`config.mk`:
```
export PLATFORM = ihp-sg13g2
export DESIGN_NAME = imem_loader
export DESIGN_NICKNAME = d
export VERILOG_FILES = /design/src/rtl/imem_loader.sv
export SDC_FILE = /design/constraint.sdc
export NUM_CORES = 1
export LEC_CHECK = 0
export BUFFER_PORTS_ARGS = -buffer_cell sg13g2_buf_2
export CAP_MARGIN = 20
export CORE_MARGIN = 30
export CORE_UTILIZATION = 45
export DETAILED_ROUTE_END_ITERATION = 7
export PLACE_DENSITY = 0.77
export SLEW_MARGIN = 20
export SYNTH_ARGS = -nofsm -noshare
export SYNTH_HDL_FRONTEND = slang
export SYNTH_SLANG_ARGS = --single-unit
export TNS_END_PERCENT = 30
```
`constraint.sdc`:
```
create_clock -name clk -period 1.6 [get_ports clk]
set_clock_uncertainty 0.05 [all_clocks]
set_input_delay 0.32 -clock clk [delete_from_list [all_inputs] [get_ports clk]]
set_output_delay 0.32 -clock clk [all_outputs]
set_load 0.03 [all_outputs]
```
`src/rtl/imem_loader.sv`:
```
// Byte-stream loader that writes little-endian 32-bit words into IMEM from address 0.
// Optional trailing XOR checksum byte is enabled by defining CHECKSUM_EN.
module imem_loader #(
  parameter int addr_width_IMEM = 8
) (
  input  logic                       clk,
  input  logic                       async_reset_n,
  input  logic                       start,
  input  logic [7:0]                 rx_data,
  input  logic                       rx_valid,
  output logic                       rx_ready,
  output logic                       imem_we,
  output logic [addr_width_IMEM-1:0] imem_addr,
  output logic [31:0]                imem_wdata,
  output logic                       core_hold,
  output logic                       done,
  output logic                       err
);

  localparam logic [2:0] S_IDLE  = 3'd0;
  localparam logic [2:0] S_HDR0  = 3'd1;
  localparam logic [2:0] S_HDR1  = 3'd2;
  localparam logic [2:0] S_DATA  = 3'd3;
  localparam logic [2:0] S_WRITE = 3'd4;
  localparam logic [2:0] S_CSUM  = 3'd5;
  localparam logic [2:0] S_DONE  = 3'd6;

  localparam logic [16:0] DEPTH = 17'd1 << (addr_width_IMEM - 2);
  localparam logic [addr_width_IMEM-1:0] ADDR_STEP = {{(addr_width_IMEM-3){1'b0}}, 3'b100};

  logic [2:0]  state_r;
  logic [2:0]  state_nx_s;
  logic [7:0]  count_lo_r;
  logic [15:0] words_left_r;
  logic [1:0]  byte_idx_r;
  logic [23:0] word_buf_r;
  logic        accept_s;
  logic [15:0] count_s;
  logic        overflow_s;
`ifdef CHECKSUM_EN
  logic [7:0]  csum_acc_r;
`endif

  assign accept_s   = rx_valid & rx_ready;
  assign count_s    = {rx_data, count_lo_r};
  assign overflow_s = ({1'b0, count_s} > DEPTH);

  function automatic logic rx_state(input logic [2:0] s);
    return (s == S_HDR0) || (s == S_HDR1) || (s == S_DATA) || (s == S_CSUM);
  endfunction

  // Next-state decode.
  always_comb begin
    state_nx_s = state_r;
    case (state_r)
      S_IDLE, S_DONE: begin
        if (start) state_nx_s = S_HDR0;
        else       state_nx_s = state_r;
      end
      S_HDR0: begin
        if (accept_s) state_nx_s = S_HDR1;
        else          state_nx_s = S_HDR0;
      end
      S_HDR1: begin
        if (!accept_s)               state_nx_s = S_HDR1;
        else if (count_s == 16'd0)   state_nx_s = S_DONE;
        else if (overflow_s)         state_nx_s = S_IDLE;
        else                         state_nx_s = S_DATA;
      end
      S_DATA: begin
        if (accept_s && (byte_idx_r == 2'd3)) state_nx_s = S_WRITE;
        else                                  state_nx_s = S_DATA;
      end
      S_WRITE: begin
        // words_left is tested before its decrement, so 1 means this is the last word.
        if (words_left_r == 16'd1) begin
`ifdef CHECKSUM_EN
          state_nx_s = S_CSUM;
`else
          state_nx_s = S_DONE;
`endif
        end else begin
          state_nx_s = S_DATA;
        end
      end
`ifdef CHECKSUM_EN
      S_CSUM: begin
        if (accept_s) state_nx_s = S_DONE;
        else          state_nx_s = S_CSUM;
      end
`endif
      default: state_nx_s = S_IDLE;
    endcase
  end

  // State, registered handshake/strobe outputs and load datapath.
  always_ff @(posedge clk or negedge async_reset_n) begin
    if (!async_reset_n) begin
      state_r      <= S_IDLE;
      rx_ready     <= 1'b0;
      imem_we      <= 1'b0;
      imem_addr    <= '0;
      imem_wdata   <= 32'h0000_0000;
      core_hold    <= 1'b0;
      done         <= 1'b0;
      err          <= 1'b0;
      count_lo_r   <= 8'h00;
      words_left_r <= 16'h0000;
      byte_idx_r   <= 2'd0;
      word_buf_r   <= 24'h00_0000;
`ifdef CHECKSUM_EN
      csum_acc_r   <= 8'h00;
`endif
    end else begin
      state_r  <= state_nx_s;
      rx_ready <= rx_state(state_nx_s);
      imem_we  <= (state_nx_s == S_WRITE);
      case (state_r)
        S_IDLE, S_DONE: begin
          if (start) begin
            core_hold  <= 1'b1;
            done       <= 1'b0;
            err        <= 1'b0;
            imem_addr  <= '0;
            byte_idx_r <= 2'd0;
`ifdef CHECKSUM_EN
            csum_acc_r <= 8'h00;
`endif
          end else if (state_r == S_DONE) begin
            done      <= 1'b1;
            core_hold <= 1'b0;
          end
        end
        S_HDR0: begin
          if (accept_s) count_lo_r <= rx_data;
        end
        S_HDR1: begin
          if (accept_s) begin
            words_left_r <= count_s;
            if (overflow_s) begin
              err       <= 1'b1;
              core_hold <= 1'b0;
            end
          end
        end
        S_DATA: begin
          if (accept_s) begin
            byte_idx_r <= byte_idx_r + 2'd1;
`ifdef CHECKSUM_EN
            csum_acc_r <= csum_acc_r ^ rx_data;
`endif
            case (byte_idx_r)
              2'd0:    word_buf_r[7:0]   <= rx_data;
              2'd1:    word_buf_r[15:8]  <= rx_data;
              2'd2:    word_buf_r[23:16] <= rx_data;
              default: imem_wdata        <= {rx_data, word_buf_r};
            endcase
          end
        end
        S_WRITE: begin
          imem_addr    <= imem_addr + ADDR_STEP;
          words_left_r <= words_left_r - 16'd1;
        end
`ifdef CHECKSUM_EN
        S_CSUM: begin
          if (accept_s && (rx_data != csum_acc_r)) err <= 1'b1;
        end
`endif
        default: begin
          state_r <= S_IDLE;
        end
      endcase
    end
  end

endmodule

```
### After elaboration in Yosys (flattened, before gate mapping)

Cells that the tools add are included.

| cells by class | value |
|---|---|
| add/subtract/negate cells | 3 |
| magnitude comparators | 1 |
| eq/ne operators | 19 |
| muxes and demuxes | 27 |
| bitwise logic cells | 2 |
| reductions and logical operators | 26 |

Operator list:

| operator | count |
|---|---|
| 16-bit case mux with 2 select lines | 1 |
| 3-bit two-way mux | 6 |
| 16-bit by 1-bit equality test with 1-bit output (second input constant) | 1 |
| 16-bit by 7-bit > comparator with 1-bit output (second input constant) | 1 |
| 16-bit logical NOT | 1 |
| 16-bit two-way mux | 1 |
| 8-bit case mux with 2 select lines | 1 |
| 16-bit by 1-bit subtractor with 16-bit output (second input constant) | 1 |
| 3-bit case mux with 5 select lines | 1 |
| 3-bit AND reduction | 5 |
| 3-bit by 2-bit equality test with 1-bit output (second input constant) | 4 |
| 3-bit equality test (second input constant) | 4 |
| 2-bit nonzero test | 5 |
| 1-bit two-way mux | 9 |
| 8-bit by 3-bit adder with 8-bit output (second input constant) | 1 |
| 2-bit two-way mux | 4 |
| 8-bit two-way mux | 1 |
| 2-bit != test (second input constant) | 4 |
| 2-bit AND reduction | 4 |
| 4-bit AND reduction | 2 |
| 3-bit by 1-bit equality test with 1-bit output (second input constant) | 2 |
| 6-bit OR reduction | 1 |
| 2-bit equality test (second input constant) | 2 |
| 1-bit case mux with 2 select lines | 2 |
| 12 further kinds | 14 |

| word-level totals | value |
|---|---|
| register bits after elaboration | 98 |
| output and inout bits | 45 |
| logic and storage cells | 92 |

### Longest topological paths before layout

Gate-level depths: netlist of the first run.

| depth | value |
|---|---|
| depth in word-level cells | 9 |
| gate-level depth with buffers | 7 |
| depth with buffers taken out | 5 |

### Worst setup path before layout of the first run

No wires, ideal clock.

| timing path | value |
|---|---|
| path type | reg-to-reg |
| start point | register rx_ready |
| end point | register word_buf_r[10] |
| setup time | 0.122 ns |
| data arrival time | 1.052 ns |
| required time | 1.428 ns |
| setup slack | 0.375 ns |
| stages on the path, launching flop included | 4 |
| period minus slack after synthesis | 1.225 ns |
| path through | dfrbpq_1 nand2_2 nor4_2 mux2_1 |

| on the way | value |
|---|---|
| cells in the longest elaborated chain, start to end | 2 |

RTL lines:

| item | line | RTL |
|---|---|---|
| from (decl) | 11 | `output logic rx_ready,` |
| from (signal assigned) | 116 | `rx_ready <= rx_state(state_nx_s);` |
| 1-bit AND | 44 | `assign accept_s = rx_valid & rx_ready;` |
| 3-bit AND reduction (no source line) | -- |  |
| to (signal assigned) | 154 | `2'd1: word_buf_r[15:8] <= rx_data;` |
| to (decl) | 36 | `logic [23:0] word_buf_r;` |

Every way passes these cells.
A chain may end at the register's enable or synchronous reset.

### Final worst setup path of the first run

| timing path | value |
|---|---|
| start point | register byte_idx_r[1] |
| end point | register imem_wdata[10] |

| on the way | value |
|---|---|
| cells in the longest elaborated chain, start to end | 4 |

RTL lines:

| item | line | RTL |
|---|---|---|
| from (decl) | 35 | `logic [1:0] byte_idx_r;` |
| from (signal assigned) | 148 | `byte_idx_r <= byte_idx_r + 2'd1;` |
| 2-bit equality test (tied with other cells) | 152 | `case (byte_idx_r)` |
| 3-bit OR reduction (no source line) * | -- |  |
| 1-bit NOT (no source line) * | -- |  |
| 3-bit AND reduction (no source line) * | -- |  |
| to (signal assigned) | 156 | `default: imem_wdata <= {rx_data, word_buf_r};` |
| to (decl) | 14 | `output logic [31:0] imem_wdata,` |

Mark *: on every way between the ends. The rest lies on a longest branch, timed or not.

==> impl_metrics.ini, run 1 <==
[pwr]
p_clk_frac = 0.166
seqPwrFrac = 0.623
internal_power_mw = 6.004
leakage_nw = 557.3
fin_total_pwr_mw = 7.887
p_switching_mw = 1.883
irDropWorstVdd_v = 0.03015
power_density_nw_per_um2 = 893.4
switching_share = 0.2388
power_frac_comb = 0.211

[cts]
cts_tree = done
clkTransAtPathRegs_ns = 0.03
postCtsResizedCells = 0
cts_num_sinks = 96
clk_latency_ns = 0.34
cts_hold_buf = 0
postCtsSetupBuffers = 0
cts_root_buffer = buf_4
htreeDepth = 4
cts_buffer_depth = 2
cts_buffers = 17

[worst_hold_path]
hp-class = primary input to flop

[synthesis]
synth_ff_type = dfrbpq_1
synth_top_area_frac = 0.5999
synth.area.top_cells = dfrbpq_1, mux2_1, o21ai_1, nand2_1, nor2_1
ys_warn_count = 1
ys_seq_area_frac = 0.5999
ys_ff_latch = 96
synth_cell_types = 32
syn_area_per_cell_um2 = 21.60
synthCells = 363
yosysTopAreaCell = dfrbpq_1
netlist_area_um2 = 7840

[layout]
nNetsFinal = 476
n_antenna_cell = 0
nFillCells = 909
fin_util = 0.5223
layout.cells.non_filler = 462
layout-drive-gt1-share = 0.1883
syn_to_final_growth_pct = 12.61

[critical_path]
critPathKind = flop to flop
crit_buf_inv = 2
end_kind = flop
cp_data_arrival_time_ns = 1.58
slowest_stage = dfrbpq_1
cp.required_ns = 1.77
crit_chain = nand4_1, nor2_2, buf_2, buf_1, mux2_1
start_kind = flop
worstPathMaxFanout = 8
cp_slowest_stage_delay_ns = 0.26
cp_top_family = simple AND/OR/NAND/NOR gates

[timing]
finalSetupViolCount = 0
min_period_ns = 1.411
drv_slew = 0
fin_crit_sh = 0.8820
rsz0062_at_grt = no
worst_pin_slew_ns = 0.3373
fin_tns_setup_ns = 0
fmax_ghz = 0.7086
slew_headroom = 0.8655
finalHoldViolations = 0
hold-worst-slack_ns = 0.1574
drv_fanout = 1

[route]
dr.pass1.iters = 5
routed_wl_um = 14330
drt_iter0_drc = 194
antenna_left = 0
drc_errors = 0
vias = 3014
vias_per_cell = 6.524
detail_route.wl_per_cell_um = 31.02

[die]
design.die.area_um2 = 36860
fp.dieW_um = 192.0
die_h_um = 192.0
nWellTaps = 0
ios = 57
num_rows = 34
start_util = 0.4638
core-area_um2 = 16900

[run]
maxCapViolations = 0

[placement]
dpl.cell_count = 445
dp_hpwl_um = 11090
port_buffers = 54
gp_congestion = 0.5059

[status]
run_status = complete, but fails checks
violations = fanout limit

[global_routing]
metal4_usage = 0
busiest_layer = Metal2
grt_usage = 0.05293
use_metal3 = 0.08090
grt_start_max_net_pins = 17
globalRouteOverflowTotal = 0
antenna_found_initial = 0
grt_pass1_wl_um = 21910
use_metal2 = 0.1369
first_global_vias = 3063
[Yosys cell counts (2+ instances only)]
cell type,instances
a21o_1,6
a21oi_1,14
a221oi_1,9
a22oi_1,3
and2_1,5
and4_1,2
buf_1,3
buf_16,2
buf_2,8
buf_4,2
dfrbpq_1,96
inv_1,20
mux2_1,62
nand2_1,23
nand2_2,2
nand2b_1,8
nand3_1,6
nand3b_1,2
nand4_1,6
nor2_1,20
nor2_2,3
nor2b_1,7
nor3_1,12
nor4_1,6
nor4_2,5
o21ai_1,21
or2_1,2
or4_1,4
[final timing paths]
path / startpoint / end / slack, ns / cells past startpoint
worst max-delay path: byte_idx_r[1] / imem_wdata[10] / 0.19 / 5
max in group asynchronous: async_reset_n / words_left_r[2] / 0.84 / 3
min in group asynchronous: async_reset_n / word_buf_r[17] / 0.31 / 2
worst min-delay path: rx_data[7] / count_lo_r[7] / 0.16 / 3
worst max register to register: byte_idx_r[1] / imem_wdata[10] / 0.19 / 5
worst min register to register: core_hold / core_hold / 0.26 / 1
[per-layer routing]
layer   wire (um)  vias up  share of wire
Metal1          -     1574              -
Metal2       7810     1381           0.54
Metal3       6265       59           0.44
Metal4        256        0          0.018
Metal5          0        -              0
[logic make-up (layout without fill, tap and decap cells)]
logic type             Yosys count  in the layout  share of synthesized area
AND/OR/NAND/NOR                115            115                     0.1416
flip-flops                      96             96                     0.5999
multiplexers                    62             62                     0.1435
AO/OA/AOI/OAI                   53             53                    0.07103
buffers and inverters           35            133                    0.04119
other                            1              2                  0.0009257
XOR/XNOR                         1              1                   0.001851
[sequential cells by signal (all words and copies together) (netlist names)]
name and cells:
byte_idx_r 2, core_hold 1, count_lo_r 8, done 1, err 1, imem_addr 6, imem_wdata 32, imem_we 1
rx_ready 1, state_r 3, word_buf_r 24, words_left_r 16
[power by group through the flow]
stage	sequential, mW	combinational (mW)	clock (mW)
after global routing	5.00	1.82	1.41
after detailed placement	4.96	1.67	0
final	4.92	1.66	1.31
after CTS	4.92	1.69	1.33
after floorplan	5.10	0.949	0
after global placement	4.93	1.62	0
[cell usage in the layout, fill, tap and decap left out]
| cell type | n |
|---|---|
| a21oi_1 | 14 |
| and4_1 | 2 |
| or4_1 | 4 |
| nand3b_1 | 2 |
| nand2_2 | 2 |
| buf_1 | 37 |
| a22oi_1 | 3 |
| inv_1 | 20 |
| nor2_1 | 20 |
| buf_8 | 16 |
| or2_1 | 2 |
| a221oi_1 | 9 |
| buf_4 | 1 |
| mux2_1 | 62 |
| o21ai_1 | 21 |
| or3_1 | 1 |
| nor2b_1 | 7 |
| nand2_1 | 23 |
| nor3_2 | 1 |
| nand3_1 | 6 |
| tielo | 2 |
| nor4_2 | 5 |
| nor3_1 | 12 |
| xnor2_1 | 1 |
| dfrbpq_1 | 96 |
| nor2_2 | 3 |
| nand4_1 | 6 |
| nand2b_1 | 8 |
| buf_2 | 59 |
| and2_1 | 5 |
| a21o_1 | 6 |
| nor4_1 | 6 |
[area by class of cell]
cell class / instances / area [um^2] / share of cell area
multi-input combinational: 231 / 2807 / 0.3179
sequential: 96 / 4703 / 0.5327
clock buffer: 17 / 391.9 / 0.04439
inverter: 20 / 108.9 / 0.01233
tie: 2 / 14.52 / 0.001644
timing repair buffer: 96 / 803.8 / 0.09104
[worst min-delay path, delay by kind of cell]
kind                   cells  cell delay [ns]
AOI/OAI and AO/OA          1             0.04
buffers and inverters      1             0.10
and+or+nand+nor            1             0.05
[per-stage QoR]
| step | area [um^2] | setup WS [ns] |
|---|---|---|
| 6_report | 8829 | 0.1889 |
| 5_1_grt | 8829 | 0.1006 |
| 4_1_cts | 8829 | 0.1936 |
| 3_5_place_dp | 8437 | 0.08378 |
| 3_3_place_gp | 8430 | 0.2010 |
| 2_1_floorplan | 7847 | 0.3754 |
No activity file was read; power rests on OpenSTA's default activity.
==> inputs of run 2 (changes only) <==
Settings changed: CORE_ASPECT_RATIO set to 0.5.
Clock period 1.6 ns to 1.7 ns, I/O delays scaled along.
==> run 2 against run 1 <==
The flow still finishes with violations (fanout limit). Largest power group unchanged. Die area up 2.6%. Critical endpoint is now word_buf_r[1]. Register-to-register slack better by 0.11 ns. Sequential share of layout area down 2.1 points. Cell area is 4.2% higher.
==> impl_metrics.ini, run 2 (synthesis gave the netlist of run 1 again) <==
[die]
num_rows = 24
ios = 57
start_util = 0.4640
die_h_um = 153.3
design.die.area_um2 = 37820
core-area_um2 = 16900
fp.dieW_um = 246.7
nWellTaps = 0

[route]
detail_route.wl_per_cell_um = 29.89
drc_errors = 0
antenna_left = 0
routed_wl_um = 13780
vias_per_cell = 6.358
dr.pass1.iters = 4
vias = 2931
drt_iter0_drc = 181

[timing]
finalHoldViolations = 0
hold-worst-slack_ns = 0.2375
fin_crit_sh = 0.8265
min_period_ns = 1.405
drv_slew = 0
rsz0062_at_grt = no
drv_fanout = 1
finalSetupViolCount = 0
worst_pin_slew_ns = 0.3056
setup_slack_ns = 0.2950
fmax_ghz = 0.7118
slew_headroom = 0.8781
fin_tns_setup_ns = 0

[critical_path]
reg2reg_slack_ns = 0.30
cp_top_family = simple AND/OR/NAND/NOR gates
crit_buf_inv = 1
cp_data_arrival_time_ns = 1.53
worstPathMaxFanout = 8
critPathKind = flop to flop
slowest_stage = nand3b_1
end_kind = flop
crit_chain = nand3b_1, nor3_1, nor2b_1, buf_1, mux2_1
start_kind = flop
r2r-start = state_r[2]
cp_slowest_stage_delay_ns = 0.25
reg2reg_depth = 5
rr_endpoint = word_buf_r[1]
cp.required_ns = 1.82

[global_routing]
antenna_found_initial = 0
first_global_vias = 3077
grt_usage = 0.04898
grt_start_max_net_pins = 17
globalRouteOverflowTotal = 0
grt_pass1_wl_um = 21180

[cts]
htreeDepth = 4
cts_tree = done
cts_buffers = 17
postCtsSetupBuffers = 0
clkTransAtPathRegs_ns = 0.03
cts_root_buffer = buf_8
cts_hold_buf = 0
cts_num_sinks = 96
postCtsResizedCells = 0
cts_buffer_depth = 2
clk_latency_ns = 0.29

[layout]
finalInstanceArea_um2 = 9195
n_antenna_cell = 0
final_cell_mix = dfrbpq_1, mux2_1, buf_2
largest_reg_flops = 32
final_common_cell = dfrbpq_1
reg_top3 = imem_wdata (32), word_buf_r (24), words_left_r (16)
layout.cells.non_filler = 461
fin_util = 0.5442
nNetsFinal = 475
regMostFlops = imem_wdata
layout-drive-gt1-share = 0.1909
syn_to_final_growth_pct = 17.29

[worst_hold_path]
hp-class = primary input to async pin

[pwr]
power_density_nw_per_um2 = 892.9
switching_share = 0.2262
p_switching_mw = 1.857
leakage_nw = 548.7
internal_power_mw = 6.353
p_clk_frac = 0.249
irDropWorstVdd_v = 0.008659
seqPwrFrac = 0.564
fin_total_pwr_mw = 8.210
power_frac_comb = 0.187

[status]
run_status = complete, but fails checks
violations = fanout limit

[run]
maxCapViolations = 0

[placement]
dpl.cell_count = 444
gp_congestion = 0.4837
port_buffers = 54
place_ws_ns = 0.2033
placed_area_um2 = 8446
dp_hpwl_um = 10370
==> run 2: changes by cell type in the layout (fill, tap and decap cells not counted) <==
cell	before	now
buf_16	0	16
buf_4	1	0
buf_8	16	2
buf_1	37	35
==> run 2: per-layer routing <==
layer	global-route usage	vias up	wire length (um)
Metal3	0.07849	48	5889
Metal5	0	-	4
Metal1	-	1562	-
Metal4	0	2	211
Metal2	0.1221	1319	7676
==> run 2: how the worst max path moves through the flow <==
| stage | slack (ns) | cells past startpoint | end | from |
|---|---|---|---|---|
| finish | 0.30 | 5 | word_buf_r[1] | state_r[2] |
| global route | 0.16 | 5 | word_buf_r[5] | state_r[2] |
| floorplan | 0.48 | 3 | word_buf_r[10] | rx_ready |
| CTS | 0.28 | 5 | word_buf_r[0] | state_r[2] |
| global placement | 0.17 | 6 | err | rx_data[1] |
| detailed placement | 0.20 | 6 | err | rx_data[1] |
==> run 2: layout make-up <==
class                   instances  area, um^2
tie cells                       2       14.52
fillers                       869        7700
inverters                      20       108.9
repair buffers                 95       812.9
multi-input cells             231        2807
flip-flops and latches         96        4703
clock buffers                  17       749.3
==> run 2: power groups by stage <==
stage          sequential (mW)  combinational, mW  clock, mW
2_1_floorplan             4.80              0.893          0
5_1_grt                   4.70               1.68       2.15
3_3_place_gp              4.64               1.53          0
6_report                  4.63               1.54       2.04
4_1_cts                   4.63               1.56       2.08
3_5_place_dp              4.65               1.56          0
==> inputs of run 3 (changes only) <==
Settings changed: ABC_AREA set to 1.
Clock period 1.7 ns to 1.5 ns, I/O delays scaled along.
==> run 3 against run 2 <==
The flow still finishes with violations (fanout limit). Fmax up 11%. Non-clock buffer count grew 8. Critical path depth unchanged.
==> impl_metrics.ini, run 3 <==
[pwr]
internal_power_mw = 6.643
power_density_nw_per_um2 = 910.5
power_frac_comb = 0.157
irDropWorstVdd_v = 0.02169
p_clk_frac = 0.273
leakage_nw = 538.4
seqPwrFrac = 0.569
p_switching_mw = 1.875
switching_share = 0.2201
fin_total_pwr_mw = 8.518

[timing]
hold-worst-slack_ns = 0.1488
fmax_ghz = 0.7894
min_period_ns = 1.267
finalSetupViolCount = 0
drv_slew = 0
fin_crit_sh = 0.8445
drv_fanout = 1
rsz0062_at_grt = no
fin_tns_setup_ns = 0
setup_slack_ns = 0.2333
slew_headroom = 0.8867
finalHoldViolations = 0
worst_pin_slew_ns = 0.2841

[global_routing]
grt_pass1_wl_um = 23030
antenna_found_initial = 0
first_global_vias = 3515
grt_start_max_net_pins = 17
grt_usage = 0.05267
globalRouteOverflowTotal = 0

[die]
ios = 57
fp.dieW_um = 247.8
core-area_um2 = 16980
start_util = 0.4672
die_h_um = 153.9
nWellTaps = 0
num_rows = 24
design.die.area_um2 = 38130

[synthesis]
ys_warn_count = 1
ys_ff_latch = 96
synth_top_area_frac = 0.5927
syn_area_per_cell_um2 = 17.40
yosysMostFrequentCell = dfrbpq_1
yosysTopAreaCell = dfrbpq_1
ys_seq_area_frac = 0.5927
synth_ff_type = dfrbpq_1
netlist_area_um2 = 7934
synth.area.top_cells = dfrbpq_1, nand2_1, mux2_1, o21ai_1, nor2_1
synth_cell_types = 28
synthCells = 456
yosys-top-cells-count = dfrbpq_1, nand2_1, nor2_1, o21ai_1, inv_1

[critical_path]
cp.required_ns = 1.63
end_kind = flop
r2r-start = rx_ready
reg2reg_depth = 5
cp-startpoint = rx_ready
reg2reg_slack_ns = 0.23
critPathKind = flop to flop
crit_path_end = imem_wdata[17]
rr_endpoint = imem_wdata[17]
cp_data_arrival_time_ns = 1.40
crit_chain = nand2_1, nor3_1, and2_1, buf_1, mux2_1
start_kind = flop
slowest_stage = buf_1
cp_slowest_stage_delay_ns = 0.24
worstPathMaxFanout = 8

[cts]
cts_tree = done
cts_buffers = 17
cts_num_sinks = 96
htreeDepth = 4
postCtsSetupBuffers = 0
clk_latency_ns = 0.30
clkTransAtPathRegs_ns = 0.03
cts_hold_buf = 0
cts_buffer_depth = 2
postCtsResizedCells = 0
cts_root_buffer = buf_8

[route]
detail_route.wl_per_cell_um = 26.59
drt-metal2-wl_um = 8364
wl_metal4_um = 444
wl_metal3_um = 6001
dr.pass1.iters = 4
routed_wl_um = 14840
antenna_left = 0
drc_errors = 0
vias = 3371
drt_iter0_drc = 141
vias_per_cell = 6.041

[layout]
reg_top3 = imem_wdata (32), word_buf_r (24), words_left_r (16)
finalInstanceArea_um2 = 9355
regMostFlops = imem_wdata
layout-drive-gt1-share = 0.1631
largest_reg_flops = 32
final_cell_mix = dfrbpq_1, nand2_1, buf_2
final_common_cell = dfrbpq_1
fin_util = 0.5509
layout.cells.non_filler = 558
nNetsFinal = 572
syn_to_final_growth_pct = 17.91
n_antenna_cell = 0

[placement]
place_ws_ns = 0.05694
dp_hpwl_um = 11570
dpl.cell_count = 541
placed_area_um2 = 8606
gp_congestion = 0.4732
port_buffers = 54

[status]
run_status = complete, but fails checks
violations = fanout limit

[worst_hold_path]
hp-class = primary input to flop

[run]
maxCapViolations = 0
run 3: final cells by class:
| class | instances | area, um^2 |
|---|---|---|
| multi-input cells | 295 | 2723 |
| inverters | 45 | 254.0 |
| tie cells | 2 | 14.52 |
| flip-flops and latches | 96 | 4703 |
| fillers | 908 | 7628 |
| clock buffers | 17 | 749.3 |
| repair buffers | 103 | 910.8 |
run 3: worst min path at each step:
stage | startpoint | endpoint | slack, ns | depth (start not counted)
global route | rx_data[7] | count_lo_r[7] | 0.13 | 3
detailed placement | word_buf_r[8] | word_buf_r[8] | 0.23 | 2
global placement | word_buf_r[19] | word_buf_r[19] | 0.23 | 2
finish | rx_data[7] | count_lo_r[7] | 0.15 | 3
floorplan | word_buf_r[21] | word_buf_r[21] | 0.22 | 2
CTS | rx_data[7] | count_lo_r[7] | 0.12 | 3
run 3: layer usage:
| metal | share of wire | GRT usage | up-vias |
|---|---|---|---|
| Metal4 | 0.030 | 0.0006824 | 3 |
| Metal1 | - | - | 1778 |
| Metal2 | 0.56 | 0.1366 | 1515 |
| Metal5 | 0.0018 | 0 | - |
| Metal3 | 0.40 | 0.07981 | 75 |
run 3: cells by family (layout without fill, tap and decap cells):
| group | Yosys count | count (layout) | synth area share |
|---|---|---|---|
| buffers and inverters | 64 | 165 | 0.06312 |
| multiplexers | 24 | 24 | 0.05488 |
| other | 1 | 2 | 0.0009147 |
| flip-flops | 96 | 96 | 0.5927 |
| XOR/XNOR | 1 | 1 | 0.001829 |
| AND/OR/NAND/NOR | 187 | 187 | 0.1896 |
| AO/OA/AOI/OAI | 83 | 83 | 0.09694 |
run 3: power groups by stage:
stage | Combinational [mW] | Clock [mW] | Sequential (mW)
floorplan | 0.797 | 0 | 4.94
global placement | 1.30 | 0 | 4.87
detailed placement | 1.35 | 0 | 4.88
CTS | 1.35 | 2.36 | 4.85
global route | 1.50 | 2.44 | 4.91
finish | 1.34 | 2.33 | 4.85
run 3: worst max-delay path, delay by kind of cell (launching register included):
family	cells	cell delay, ns
buffers and inverters	1	0.24
flip-flops	1	0.18
multiplexers	1	0.22
AND/OR/NAND/NOR	3	0.47
